[config.mk]
export PLATFORM = asap7
export DESIGN_NAME = toggle_edge_capture
export DESIGN_NICKNAME = d
export VERILOG_FILES = /design/src/rtl/toggle_edge_capture.sv
export SDC_FILE = /design/constraint.sdc
export NUM_CORES = 1
export LEC_CHECK = 0
export BUFFER_PORTS_ARGS = -buffer_cell BUFx2_ASAP7_75t_R
export CAP_MARGIN = 20
export CORE_AREA = 1 1 5.1 5.3
export CORNER = TC
export CTS_CLUSTER_SIZE = 30
export DETAILED_ROUTE_END_ITERATION = 7
export DIE_AREA = 0 0 6.1 6.3
export GPL_TIMING_DRIVEN = 0
export SETUP_SLACK_MARGIN = 5.0
export SYNTH_ARGS = -nofsm -noshare
export SYNTH_HDL_FRONTEND = slang
export SYNTH_SLANG_ARGS = --single-unit
[constraint.sdc]
# times in ps, capacitances in fF
create_clock -name clk -period 570 [get_ports clk]
set_clock_uncertainty 10 [all_clocks]
set_input_delay 28.5 -clock clk [delete_from_list [all_inputs] [get_ports clk]]
set_output_delay 28.5 -clock clk [all_outputs]
set_load 1 [all_outputs]
[src/rtl/toggle_edge_capture.sv]
`default_nettype none
// ============================================================================
//  Module   : toggle_edge_capture
//  Purpose  : Consumer of a free-running toggle flop. It detects every
//             transition of tog_in, counts the transitions, and captures a
//             sign-extended sample of din on each one. Samples are delivered
//             through a one-entry valid/ready output register. A sticky
//             overrun flag records any sample dropped because the register
//             was still occupied.
//  Revision : 1.0  initial release
// ----------------------------------------------------------------------------
//  Ports
//    clk        in   1      rising-edge clock
//    rst_n      in   1      asynchronous active-low reset
//    tog_in     in   1      toggle signal, already synchronous to clk
//    din        in   IN_W   signed sample, captured on a transition
//    clr        in   1      synchronous clear of count and overrun
//    out_ready  in   1      consumer accepts out_data
//    edge_pulse out  1      one-cycle pulse, one clock after a transition
//    count      out  CNT_W  number of transitions seen
//    out_valid  out  1      out_data holds an unconsumed sample
//    out_data   out  OUT_W  sign-extended captured sample
//    overrun    out  1      sticky: a sample was dropped
// ============================================================================
module toggle_edge_capture #(
   parameter int   IN_W      = 1,
   parameter int   OUT_W     = 2,
   parameter int   CNT_W     = 4,
   parameter int   SATURATE  = 0,
   parameter logic PREV_INIT = 1'b0
) (
   input  logic             clk,
   input  logic             rst_n,
   input  logic             tog_in,
   input  logic [IN_W-1:0]  din,
   input  logic             clr,
   input  logic             out_ready,
   output logic             edge_pulse,
   output logic [CNT_W-1:0] count,
   output logic             out_valid,
   output logic [OUT_W-1:0] out_data,
   output logic             overrun
);

   typedef enum logic [0:0] {
      EMPTY = 1'b0,
      FULL  = 1'b1
   } state_t;

   // Every flop carries a power-up value identical to its reset value.
   state_t             state      = EMPTY;
   logic               prev       = PREV_INIT;
   logic               pulse_q    = 1'b0;
   logic [CNT_W-1:0]   count_q    = '0;
   logic [OUT_W-1:0]   data_q     = '0;
   logic               overrun_q  = 1'b0;

   state_t             next_state;
   logic               load;
   logic               drop;
   logic               tog_edge;
   logic [CNT_W-1:0]   count_nxt;
   logic [OUT_W-1:0]   din_ext;

   assign tog_edge = tog_in ^ prev;

   // Sign extension; the equal-width case needs no replication.
   if (OUT_W > IN_W) begin : g_sext
      assign din_ext = {{(OUT_W-IN_W){din[IN_W-1]}}, din};
   end else begin : g_same_width
      assign din_ext = din;
   end

   // ------------------------------------------------------------------
   // Handshake FSM: state register
   // ------------------------------------------------------------------
   always_ff @(posedge clk or negedge rst_n) begin
      if (!rst_n) begin
         state <= EMPTY;
      end else begin
         state <= next_state;
      end
   end

   // ------------------------------------------------------------------
   // Handshake FSM: next state and capture decisions
   // ------------------------------------------------------------------
   always_comb begin
      next_state = state;
      load       = 1'b0;
      drop       = 1'b0;
      case (state)
         EMPTY: begin
            if (tog_edge) begin
               load       = 1'b1;
               next_state = FULL;
            end
         end
         FULL: begin
            if (out_ready) begin
               // Accept and reload in the same cycle keeps the slot full
               // without a bubble.
               if (tog_edge) begin
                  load = 1'b1;
               end else begin
                  next_state = EMPTY;
               end
            end else if (tog_edge) begin
               // Slot occupied and not consumed: the oldest sample is kept.
               drop = 1'b1;
            end
         end
         default: next_state = EMPTY;
      endcase
   end

   // ------------------------------------------------------------------
   // Transition counter next value
   // ------------------------------------------------------------------
   always_comb begin
      count_nxt = count_q;
      if (clr) begin
         count_nxt = '0;
      end else if (tog_edge) begin
         if ((SATURATE != 0) && (&count_q)) begin
            count_nxt = count_q;
         end else begin
            count_nxt = count_q + 1'b1;
         end
      end
   end

   // ------------------------------------------------------------------
   // Datapath and status registers
   // ------------------------------------------------------------------
   always_ff @(posedge clk or negedge rst_n) begin
      if (!rst_n) begin
         prev      <= PREV_INIT;
         pulse_q   <= 1'b0;
         count_q   <= '0;
         data_q    <= '0;
         overrun_q <= 1'b0;
      end else begin
         prev    <= tog_in;
         pulse_q <= tog_edge;
         count_q <= count_nxt;
         if (load) begin
            data_q <= din_ext;
         end
         // clr wins over a simultaneous drop.
         if (clr) begin
            overrun_q <= 1'b0;
         end else if (drop) begin
            overrun_q <= 1'b1;
         end
      end
   end

   assign edge_pulse = pulse_q;
   assign count      = count_q;
   assign out_valid  = (state == FULL);
   assign out_data   = data_q;
   assign overrun    = overrun_q;

endmodule
`default_nettype wire

==> results of run 1 <==
-- cell type report --
class	instances	area share
multi-input cells	18	0.219
tie cells	9	0.0438
flip-flops and latches	9	0.380
plain buffers	1	0.00812
well taps	30	0.0974
clock buffers	4	0.0325
inverters	10	0.0568
repair buffers	20	0.162
-- per-layer routing --
metal / global-route usage / vias up
M2: 0.0729 / 220
M6: 0 / 0
M1: - / 176
M4: 0.0252 / 12
M5: 0.0381 / 0
M3: 0.0561 / 20
M7: 0 / -
-- cell families after synthesis --
kind of cell | count (synthesis)
DFF | 9
xor gates and xnor gates | 2
and+or+nand+nor | 6
buffers and inverters | 11
AOI/OAI and AO/OA | 10
other | 1
-- critical path, cell delays in order, from the launching register on --
cell	delay, ps
DFFASRHQNx1	60
XOR2x2	58
INVx6	14
OA211x2	38
AO21x2	25
-- power by group --
part           leakage [uW]  internal, uW  switching (uW)
Combinational       0.00401          6.00            5.16
Sequential          0.00147          15.7            1.44
Clock              0.000273          7.09            6.72
Total               0.00575          28.7            13.3
-- sequential cells by signal, indices dropped and copies added, names as in the netlist --
register / flops
count: 4
edge_pulse: 1
out_data: 1
out_valid: 1
overrun: 1
prev: 1
-- placed cells by master, fill, tap and decap left out, drive strengths merged --
| cell type | count |
|---|---|
| AND2 | 1 |
| AND3 | 1 |
| AO21 | 2 |
| AOI21 | 1 |
| BUF | 25 |
| DFFASRHQN | 9 |
| INV | 10 |
| OA211 | 3 |
| OAI21 | 4 |
| OR2 | 1 |
| OR3 | 3 |
| TIEHI | 9 |
| XNOR2 | 1 |
| XOR2 | 1 |
-- worst paths after layout --
kind                       depth (start not counted)     endpoint  startpoint  slack [ps]
setup reg to reg                                   4  out_data[0]        prev         358
max in group asynchronous                          3    out_valid       rst_n         529
setup / recovery                                   4  out_data[0]        prev         358
min in group asynchronous                          3     count[1]       rst_n           5
hold reg to reg                                    1      overrun     overrun          48
hold / removal                                     3      overrun         clr           2
-- what timing repair did --
| item | CTS | global route |
|---|---|---|
| endpoints found under the setup margin | 0 | 0 |
| hold buffers | 6 | 0 |
| hold endpoints to repair | 12 | 0 |
-- per-stage QoR --
| step | instances | hold WS, ps | utilization |
|---|---|---|---|
| 2_1_floorplan | 47 | -2.66 | - |
| 3_3_place_gp | 91 | 20.0 | 0.503 |
| 3_5_place_dp | 91 | 20.6 | 0.503 |
| 4_1_cts | 101 | 1.76 | 0.548 |
| 5_1_grt | 101 | 0.585 | 0.548 |
| 6_report | 101 | 2.16 | 0.548 |
==> reports/metrics.yaml, run 1 <==
global_route:
  grt_util_all_layers: 0.0378
  grt_pass1_wl_um: 169
  grt-ovfl-total: 0
  grt_max_degree: 10
  grt_pass1_vias: 406
logic_synthesis:
  synth_compound_area_frac: 0.187
  synth-adder-area-share: 0
  yosysUniqueCellTypes: 16
  syn_inst: 39
  mappedNetlistArea_um2: 6.01
  yosysWarnings: 1
  async_flop_share: 1.00
  synth_comb_area_leader: "compound AO/OA/AOI/OAI gates"
  synth.avg_cell_area_um2: 0.154
  yosys.area.top_type: "DFFASRHQNx1"
  synth_area_leaders: "DFFASRHQNx1 (57%), OAI21x1 (7.8%), INVx1 (6.6%), OA211x2 (5.8%), OR3x1 (4.4%)"
  synthSimpleGateAreaFrac: 0.0874
  ys.flop_type: "DFFASRHQNx1"
  synth_xor_area_frac: 0.0534
  synth_commonest_cells: "DFFASRHQNx1 (9), INVx1 (9), OAI21x1 (4)"
  synth_seq_area_share: 0.568
  netlist.area_leader.share: 0.568
  ys_ff_latch: 9
placed_design:
  dpl-instance-area_um2: 8.25
  port_buffers: 14
  gp_congestion: 0.462
  dpl.hpwl_um: 78
  dp_slack_ps: 361
cts:
  cts_resized: 0
  cts_root_buf: "BUFx2"
  clk_latency_ps: 39
  cts_setup_buffers: 0
  cts.clk_slew.worst_paths_ps: 18
  cts.sinks: 9
  clockBufferDepth: 2
  cts_max_level: 1
  cts_tree: "done"
  cts_made_buffers: 3
sta:
  setup_viol: 0
  worst_pin_slew_ps: 55.0
  fin_crit_sh: 0.372
  max_freq_mhz: 4720
  min_period_ps: 212
  finalSetupTns_ps: 0
  hold_violations: 0
  fin_ws_ps: 358
  final_max_slew_viol_count: 0
  slew_headroom: 0.828
  rsz0062_at_grt: "false"
pwr:
  vdd_drop_max_mv: 1.30
  power_density_nw_per_um2: 4680
  p_total_uw: 42.1
  leakagePower_uw: 0.00575
detailed_routing:
  wl_m2_um: 38
  dr_wl_m4_um: 11
  wl_m3_um: 40
  wl_um: 102
  drtPass1Iterations: 4
  post_drt_wl_per_cell_um: 1.01
  drcViolationCount: 0
  top_layer_used: "M5"
  drt_iter0_drc: 4
  viasPerCell: 4.24
  num_vias: 428
  ant_nets: 0
layout:
  layout.nets: 78
  multi_input_area_um2: 1.97
  design_area_um2: 8.98
  fillers: 97
  area_growth_pct: 49.5
  diodes: 0
  drive_above_1_share: 0.479
  seq_area_um2: 3.41
setup_path:
  worstSetupPathType: "register to register"
  worstSetupStartpointType: "register"
  arrival_ps: 236
  crit_fanout: 8
  end_kind: "register"
  crit_required_ps: 594
flow_run:
  drv_cap: 0
floorplan:
  die_h_um: 6.30
  die_area_um2: 38.4
  die_w_um: 6.10
  boundaryPins: 15
  start_util: 0.366
  row_count: 15
  core_um2: 16.4
status:
  status: "completed"
hold_path:
  hp-class: "primary input to register"
Note: power is estimated with default switching activity, not from simulation.
==> inputs of run 2 (changes only) <==
ABC_AREA = 1   (was unset)
PLACE_DENSITY = 0.66   (was unset)
clock period = 170 ps   (was 570 ps; I/O delays follow)
==> run 2 against run 1 <==
  * The flow now finishes with violations (negative setup slack)
  * Register-to-register slack worse by 380 ps
  * Global-route usage increased by 0.95 points
  * Largest power group is now the clock network
  * Critical path depth did not move
  * Routed wire length increased by 20%
  * Largest cell class unchanged
  * Hold slack better by 0.22 ps
  * Sequential power rose to 3.2 times the previous value
  * Die area stayed put
  * Core utilization is 12 points higher
  * First-iteration DRC count is 100% lower
  * Setup slack worse by 380 ps
  * Synthesized cell count grew 10%
  * Design area up 22%
==> reports/metrics.yaml, run 2 <==
logic_synthesis:
  syn_inst: 43  # +10%
  synthSimpleGateAreaFrac: 0.223  # +0.136
  ys_ff_latch: 9  # unchanged
  synth_seq_area_share: 0.533  # -0.0349
  synth-adder-area-share: 0  # unchanged
  async_flop_share: 1.00  # unchanged
  synth_commonest_cells: "DFFASRHQNx1 (9), INVx1 (9), NAND2x1 (4), NOR2x1 (4)"
  yosys.area.top_type: "DFFASRHQNx1"
  netlist.area_leader.share: 0.533  # -0.0349
  synth_compound_area_frac: 0.114  # -0.0730
  ys.flop_type: "DFFASRHQNx1"
  synth.avg_cell_area_um2: 0.149  # -3.4%
  yosysUniqueCellTypes: 17  # +1
  mappedNetlistArea_um2: 6.40  # +6.6%
  yosysWarnings: 1  # unchanged
  synth_xor_area_frac: 0.0501  # -0.00328
  synth_comb_area_leader: "simple AND/OR/NAND/NOR gates"
  synth_area_leaders: "DFFASRHQNx1 (53%), INVx1 (6.2%), NAND2x1 (5.5%), NOR2x1 (5.5%), NAND2x2 (4.6%)"
sta:
  setup_viol: 10  # +10
  min_period_ps: 188  # -23.8 ps
  max_freq_mhz: 5320  # +13%
  worst_pin_slew_ps: 41.8  # -13.3 ps
  rsz0062_at_grt: "true"
  hold_violations: 0  # unchanged
  slew_headroom: 0.869  # +0.0415
  fin_crit_sh: 1.11  # +0.735
  final_max_slew_viol_count: 0  # unchanged
  fin_ws_ps: -18.0  # -376 ps
detailed_routing:
  drtPass1Iterations: 1  # -3
  num_vias: 516  # +21%
  drcViolationCount: 0  # unchanged
  ant_nets: 0  # unchanged
  viasPerCell: 4.30  # +1.5%
  wl_um: 122  # +20%
  post_drt_wl_per_cell_um: 1.02  # +0.67%
  drt_iter0_drc: 0  # -4
cts:
  cts.sinks: 9  # unchanged
  cts_tree: "done"
  clockBufferDepth: 2  # unchanged
  clk_latency_ps: 40  # about the same
  cts.clk_slew.worst_paths_ps: 21  # +3 ps
  cts_made_buffers: 3  # unchanged
  cts_max_level: 1  # unchanged
  cts_root_buf: "BUFx2"
layout:
  seq_area_um2: 3.41  # unchanged
  layout.nets: 97  # +24%
  fillers: 93  # -4.1%
  diodes: 0  # unchanged
  utilization: 0.668  # +0.121
  area_growth_pct: 71.3
  drive_above_1_share: 0.567  # +0.0878
  final_cells: 120  # +19%
  largest_register_ffs: 4  # unchanged
  layout_common_cells: "BUFx2 (25), BUFx3 (12), DFFASRHQNx1 (9), TIEHIx1 (9), INVx1 (7)"
  multi_input_area_um2: 2.48  # +26%
  final_common_cell: "BUFx2"
global_route:
  grt_util_all_layers: 0.0473  # +0.00946
  grt-ovfl-total: 0  # unchanged
  grt_pass1_vias: 538  # +33%
  grt_max_degree: 10  # unchanged
  grt_pass1_wl_um: 221  # +31%
pwr:
  leakagePower_uw: 0.00833  # +45%
  power_density_nw_per_um2: 16100  # +240%
  p_total_uw: 176  # +320%
  vdd_drop_max_mv: 3.61  # +180%
status:
  status: "finished with violations"
  violations: "negative setup slack"
setup_path:
  max_stage_delay_ps: 68  # +8 ps
  worst-path-buf-inv: 0  # -1
  crit_chain: "NOR2x1 > NAND2x1 > OA21x2 > AND2x2"
  crit_required_ps: 183  # -411 ps
  crit_fanout: 3  # -5
  worstSetupStartpointType: "register"
  end_kind: "register"
  worstSetupPathType: "register to register"
  crit_slowest_cell: "DFFASRHQNx1"
  crit_family: "flip-flops"
  arrival_ps: 201  # -35 ps
placed_design:
  dpl.hpwl_um: 81.5  # +4.5%
  placedCellCount: 95  # +4.4%
  port_buffers: 14  # unchanged
  gp_congestion: 0.458  # -0.67%
floorplan:
  die_area_um2: 38.4  # unchanged
  die_w_um: 6.10  # unchanged
  die_h_um: 6.30  # unchanged
  row_count: 15  # unchanged
  boundaryPins: 15  # unchanged
  core_um2: 16.4  # unchanged
  start_util: 0.390  # +0.0240
flow_run:
  drv_cap: 0  # unchanged
hold_path:
  hp-class: "primary input to register"
[run 2: cell count changes after synthesis, sizes merged]
cell	before	now
NAND2	0	6
NOR2	0	4
OA211	3	0
OAI21	4	1
OR3	3	0
OA21	0	2
AOI21	1	2
INV	10	9
NOR3	0	1
[run 2: path summary, 6_finish.rpt]
path	from	to	slack [ps]	depth (start not counted)
worst max-delay path	count[0]	count[2]	-18	4
worst min-delay path	out_ready	out_valid	2	4
worst max register to register	count[0]	count[2]	-18	4
worst min register to register	overrun	overrun	61	2
max in group asynchronous	rst_n	count[2]	116	5
min in group asynchronous	rst_n	out_data[0]	15	5
[run 2: cell type report]
type / instances / share of cell area
clock buffers: 4 / 0.0386
flip-flops and latches: 9 / 0.311
inverters: 9 / 0.0399
well taps: 30 / 0.0798
tie cells: 9 / 0.0359
multi-input cells: 23 / 0.226
repair buffers: 35 / 0.261
plain buffers: 1 / 0.00798
[run 2: worst register-to-register path: stages (launching register included)]
cell and delay [ps]:
DFFASRHQNx1 68, NOR2x1 21, NAND2x1 25, OA21x2 28, AND2x2 19
[run 2: repair_timing]
| action | in CTS | in global routing |
|---|---|---|
| setup buffers | 8 | 1 |
| endpoints found under the hold margin | 17 | 0 |
| hold buffers | 12 | 0 |
| resized for setup | 9 | 1 |
| setup endpoints to repair | 11 | 11 |
| pin swaps | 6 | 2 |
[run 2: per-layer routing]
| metal | up-vias | GRT usage | wire length, um |
|---|---|---|---|
| M7 | - | 0 | 0 |
| M3 | 22 | 0.0895 | 63 |
| M1 | 211 | - | - |
| M2 | 269 | 0.0833 | 42 |
| M6 | 0 | 0 | 0 |
| M5 | 0 | 0.0283 | 6 |
| M4 | 14 | 0.0333 | 10 |
[run 2: cells by family (layout without fill, tap and decap cells)]
logic type / count (synthesis) / count (layout)
xor gates and xnor gates: 2 / 2
buffers and inverters: 10 / 49
other: 1 / 9
DFF: 9 / 9
AOI/OAI and AO/OA: 7 / 7
and+or+nand+nor: 14 / 14
[run 2: per-stage QoR]
step / hold slack (ps) / TNS, ps / area (um^2) / worst slack [ps]
finish: 2.38 / -101 / 11.0 / -18.0
global route: 0.0707 / -152 / 11.0 / -23.3
CTS: 2.13 / -95.6 / 10.9 / -18.6
detailed placement: 0.776 / -90.0 / 8.65 / -23.0
global placement: 0.159 / -82.0 / 8.65 / -20.9
floorplan: -22.7 / -54.3 / 6.75 / -13.9
[run 2: report_power, final]
part           internal (uW)  switching [uW]  total [uW]
sequential              52.2            3.24        55.5
combinational           30.5            23.0        53.6
clock                   42.6            24.6        67.1
total                    125            50.8         176
==> inputs of run 3 (changes only) <==
CAP_MARGIN = unset   (was 20)
SETUP_SLACK_MARGIN = unset   (was 5.0)
==> run 3 against run 2 <==
  * The run still ends with negative setup slack unresolved
  * Clock-buffer cell count stayed put
  * Combinational power is 8.0% lower
  * Global-route usage is 0.12 points lower
  * Clock power hardly changed
  * Setup slack worse by 0.45 ps
  * Sequential power hardly changed
  * Via count is 0.39% higher
  * Maximum frequency is 0.24% lower
  * Core utilization is 0.62 points lower
  * Critical endpoint is now out_data[0]
==> reports/metrics.yaml, run 3 (synthesized netlist as in run 2, its figures left out) <==
status:
  status: "finished with violations"
  violations: "negative setup slack"
sta:
  slew_headroom: 0.874  # +0.00467
  hold_violations: 0  # unchanged
  max_freq_mhz: 5310  # -0.24%
  final_max_slew_viol_count: 0  # unchanged
  fin_ws_ps: -18.5  # -0.446 ps
  finalSetupTns_ps: -98.9  # +2.35 ps
  fin_crit_sh: 1.11  # +0.00262
  setup_viol: 9  # -1
  rsz0062_at_grt: "true"
  worst_pin_slew_ps: 40.3  # -1.49 ps
  min_period_ps: 188  # +0.446 ps
pwr:
  vdd_drop_max_mv: 3.55  # -1.8%
  switching_power_uw: 49.6  # -2.3%
  leakagePower_uw: 0.00806  # -3.3%
  p_sw_frac: 0.289  # +0.000862
  combPwrFrac: 0.287  # -0.017
  clock_power_share: 0.389  # +0.008
  p_int_uw: 122  # -2.7%
  seq_power_share: 0.323  # +0.008
  power_density_nw_per_um2: 15800  # -1.7%
placed_design:
  gp_congestion: 0.458  # unchanged
  port_buffers: 14  # unchanged
  dpl-instance-area_um2: 8.65  # unchanged
  placedCellCount: 95  # unchanged
  dpl.hpwl_um: 81.5  # unchanged
hold_path:
  hp-class: "primary input to register"
detailed_routing:
  num_vias: 518  # +0.39%
  post_drt_wl_per_cell_um: 0.992  # -2.5%
  wl_um: 119  # -2.5%
  drtPass1Iterations: 2  # +1
  drt_iter0_drc: 3  # +3
  ant_nets: 0  # unchanged
  drcViolationCount: 0  # unchanged
  viasPerCell: 4.32  # +0.39%
setup_path:
  worstSetupStartpointType: "register"
  worst-path-buf-inv: 0  # unchanged
  crit_fanout: 5  # +2
  crit_required_ps: 183  # about the same
  end_kind: "register"
  crit_chain: "XNOR2x2 > NAND2x2 > NOR2x1 > AOI21x1"
  crit_family: "flip-flops"
  arrival_ps: 202  # about the same
  worstSetupPathType: "register to register"
  max_stage_delay_ps: 64  # -4 ps
  crit_slowest_cell: "DFFASRHQNx1"
cts:
  cts_tree: "done"
  cts_max_level: 1  # unchanged
  clockBufferDepth: 2  # unchanged
  cts.sinks: 9  # unchanged
  cts_root_buf: "BUFx2"
  cts_made_buffers: 3  # unchanged
  clk_latency_ps: 40  # about the same
  cts.clk_slew.worst_paths_ps: 20  # about the same
layout:
  fillers: 96  # +3.2%
  design_area_um2: 10.9  # -0.93%
  area_growth_pct: 69.7
  diodes: 0  # unchanged
  drive_above_1_share: 0.567  # unchanged
  final_common_cell: "BUFx2"
  largest_register_ffs: 4  # unchanged
  layout.nets: 97  # unchanged
  layout_common_cells: "BUFx2 (28), BUFx3 (10), DFFASRHQNx1 (9), TIEHIx1 (9), INVx1 (7)"
  final_cells: 120  # unchanged
floorplan:
  core_um2: 16.4  # unchanged
  die_h_um: 6.30  # unchanged
  die_area_um2: 38.4  # unchanged
  start_util: 0.390  # unchanged
  row_count: 15  # unchanged
  boundaryPins: 15  # unchanged
  die_w_um: 6.10  # unchanged
global_route:
  grt_max_degree: 10  # unchanged
  grt_pass1_vias: 522  # -3.0%
  grt_util_all_layers: 0.0461  # -0.00116
  grt-ovfl-total: 0  # unchanged
  grt_pass1_wl_um: 215  # -2.7%
flow_run:
  drv_cap: 0  # unchanged
## run 3: cell types whose count changed in the layout (fill, tap and decap cells not counted)
| cell | change |
|---|---|
| BUFx2 | +3 |
| BUFx6f | -1 |
| BUFx3 | -2 |
## run 3: power by group through the flow
| stage | clock network (uW) | logic (uW) | registers [uW] |
|---|---|---|---|
| after floorplan | 0 | 22.3 | 57.0 |
| after global placement | 0 | 34.0 | 57.4 |
| after detailed placement | 0 | 34.2 | 57.5 |
| after CTS | 67.9 | 47.1 | 55.4 |
| after global routing | 71.0 | 51.9 | 55.7 |
| final | 66.8 | 49.3 | 55.5 |
## run 3: timing repair
action	4_1_cts	5_1_grt
endpoints found under the hold margin	17	1
hold buffers	12	1
setup buffers	6	3
gates resized for setup	6	0
endpoints found under the setup margin	8	10
pin swaps	6	3
## run 3: cell type report
type / instances / area [um^2] / area share
sequential: 9 / 3.41 / 0.314
tie: 9 / 0.394 / 0.0362
tap: 30 / 0.875 / 0.0805
timing repair buffer: 36 / 2.84 / 0.262
clock buffer: 4 / 0.423 / 0.0389
inverter: 9 / 0.437 / 0.0403
multi-input combinational: 23 / 2.48 / 0.228
## run 3: metal layers
metal  vias up  wire length [um]  track usage
M4          14                11       0.0321
M6           0                 0            0
M5           0                 7       0.0305
M7           -                 0            0
M3          24                58       0.0846
M1         211                 -            -
M2         269                42       0.0823
## run 3: per-stage QoR
stage | setup slack (ps) | power (uW) | utilization | hold slack (ps)
6_report | -18.5 | 172 | 0.662 | 5.60
5_1_grt | -23.3 | 179 | 0.662 | 3.36
4_1_cts | -18.6 | 170 | 0.642 | 2.13
3_5_place_dp | -23.0 | 91.7 | 0.527 | 0.776
3_3_place_gp | -20.9 | 91.4 | 0.527 | 0.159
2_1_floorplan | -13.9 | 79.2 | - | -22.7
## run 3: worst paths after layout
kind,cells past startpoint,to,from,slack [ps]
max in group asynchronous,5,count[2],rst_n,117
min in group asynchronous,5,out_data[0],rst_n,15
hold reg to reg,2,overrun,overrun,62
hold / removal,4,overrun,clr,6
setup / recovery,4,out_data[0],prev,-18
setup reg to reg,4,out_data[0],prev,-18
## run 3: worst register-to-register path: cells and delay by family (launching register included)
kind | cells | stage delay [ps]
AOI/OAI and AO/OA | 1 | 13
and+or+nand+nor | 2 | 34
DFF | 1 | 64
xor gates and xnor gates | 1 | 52
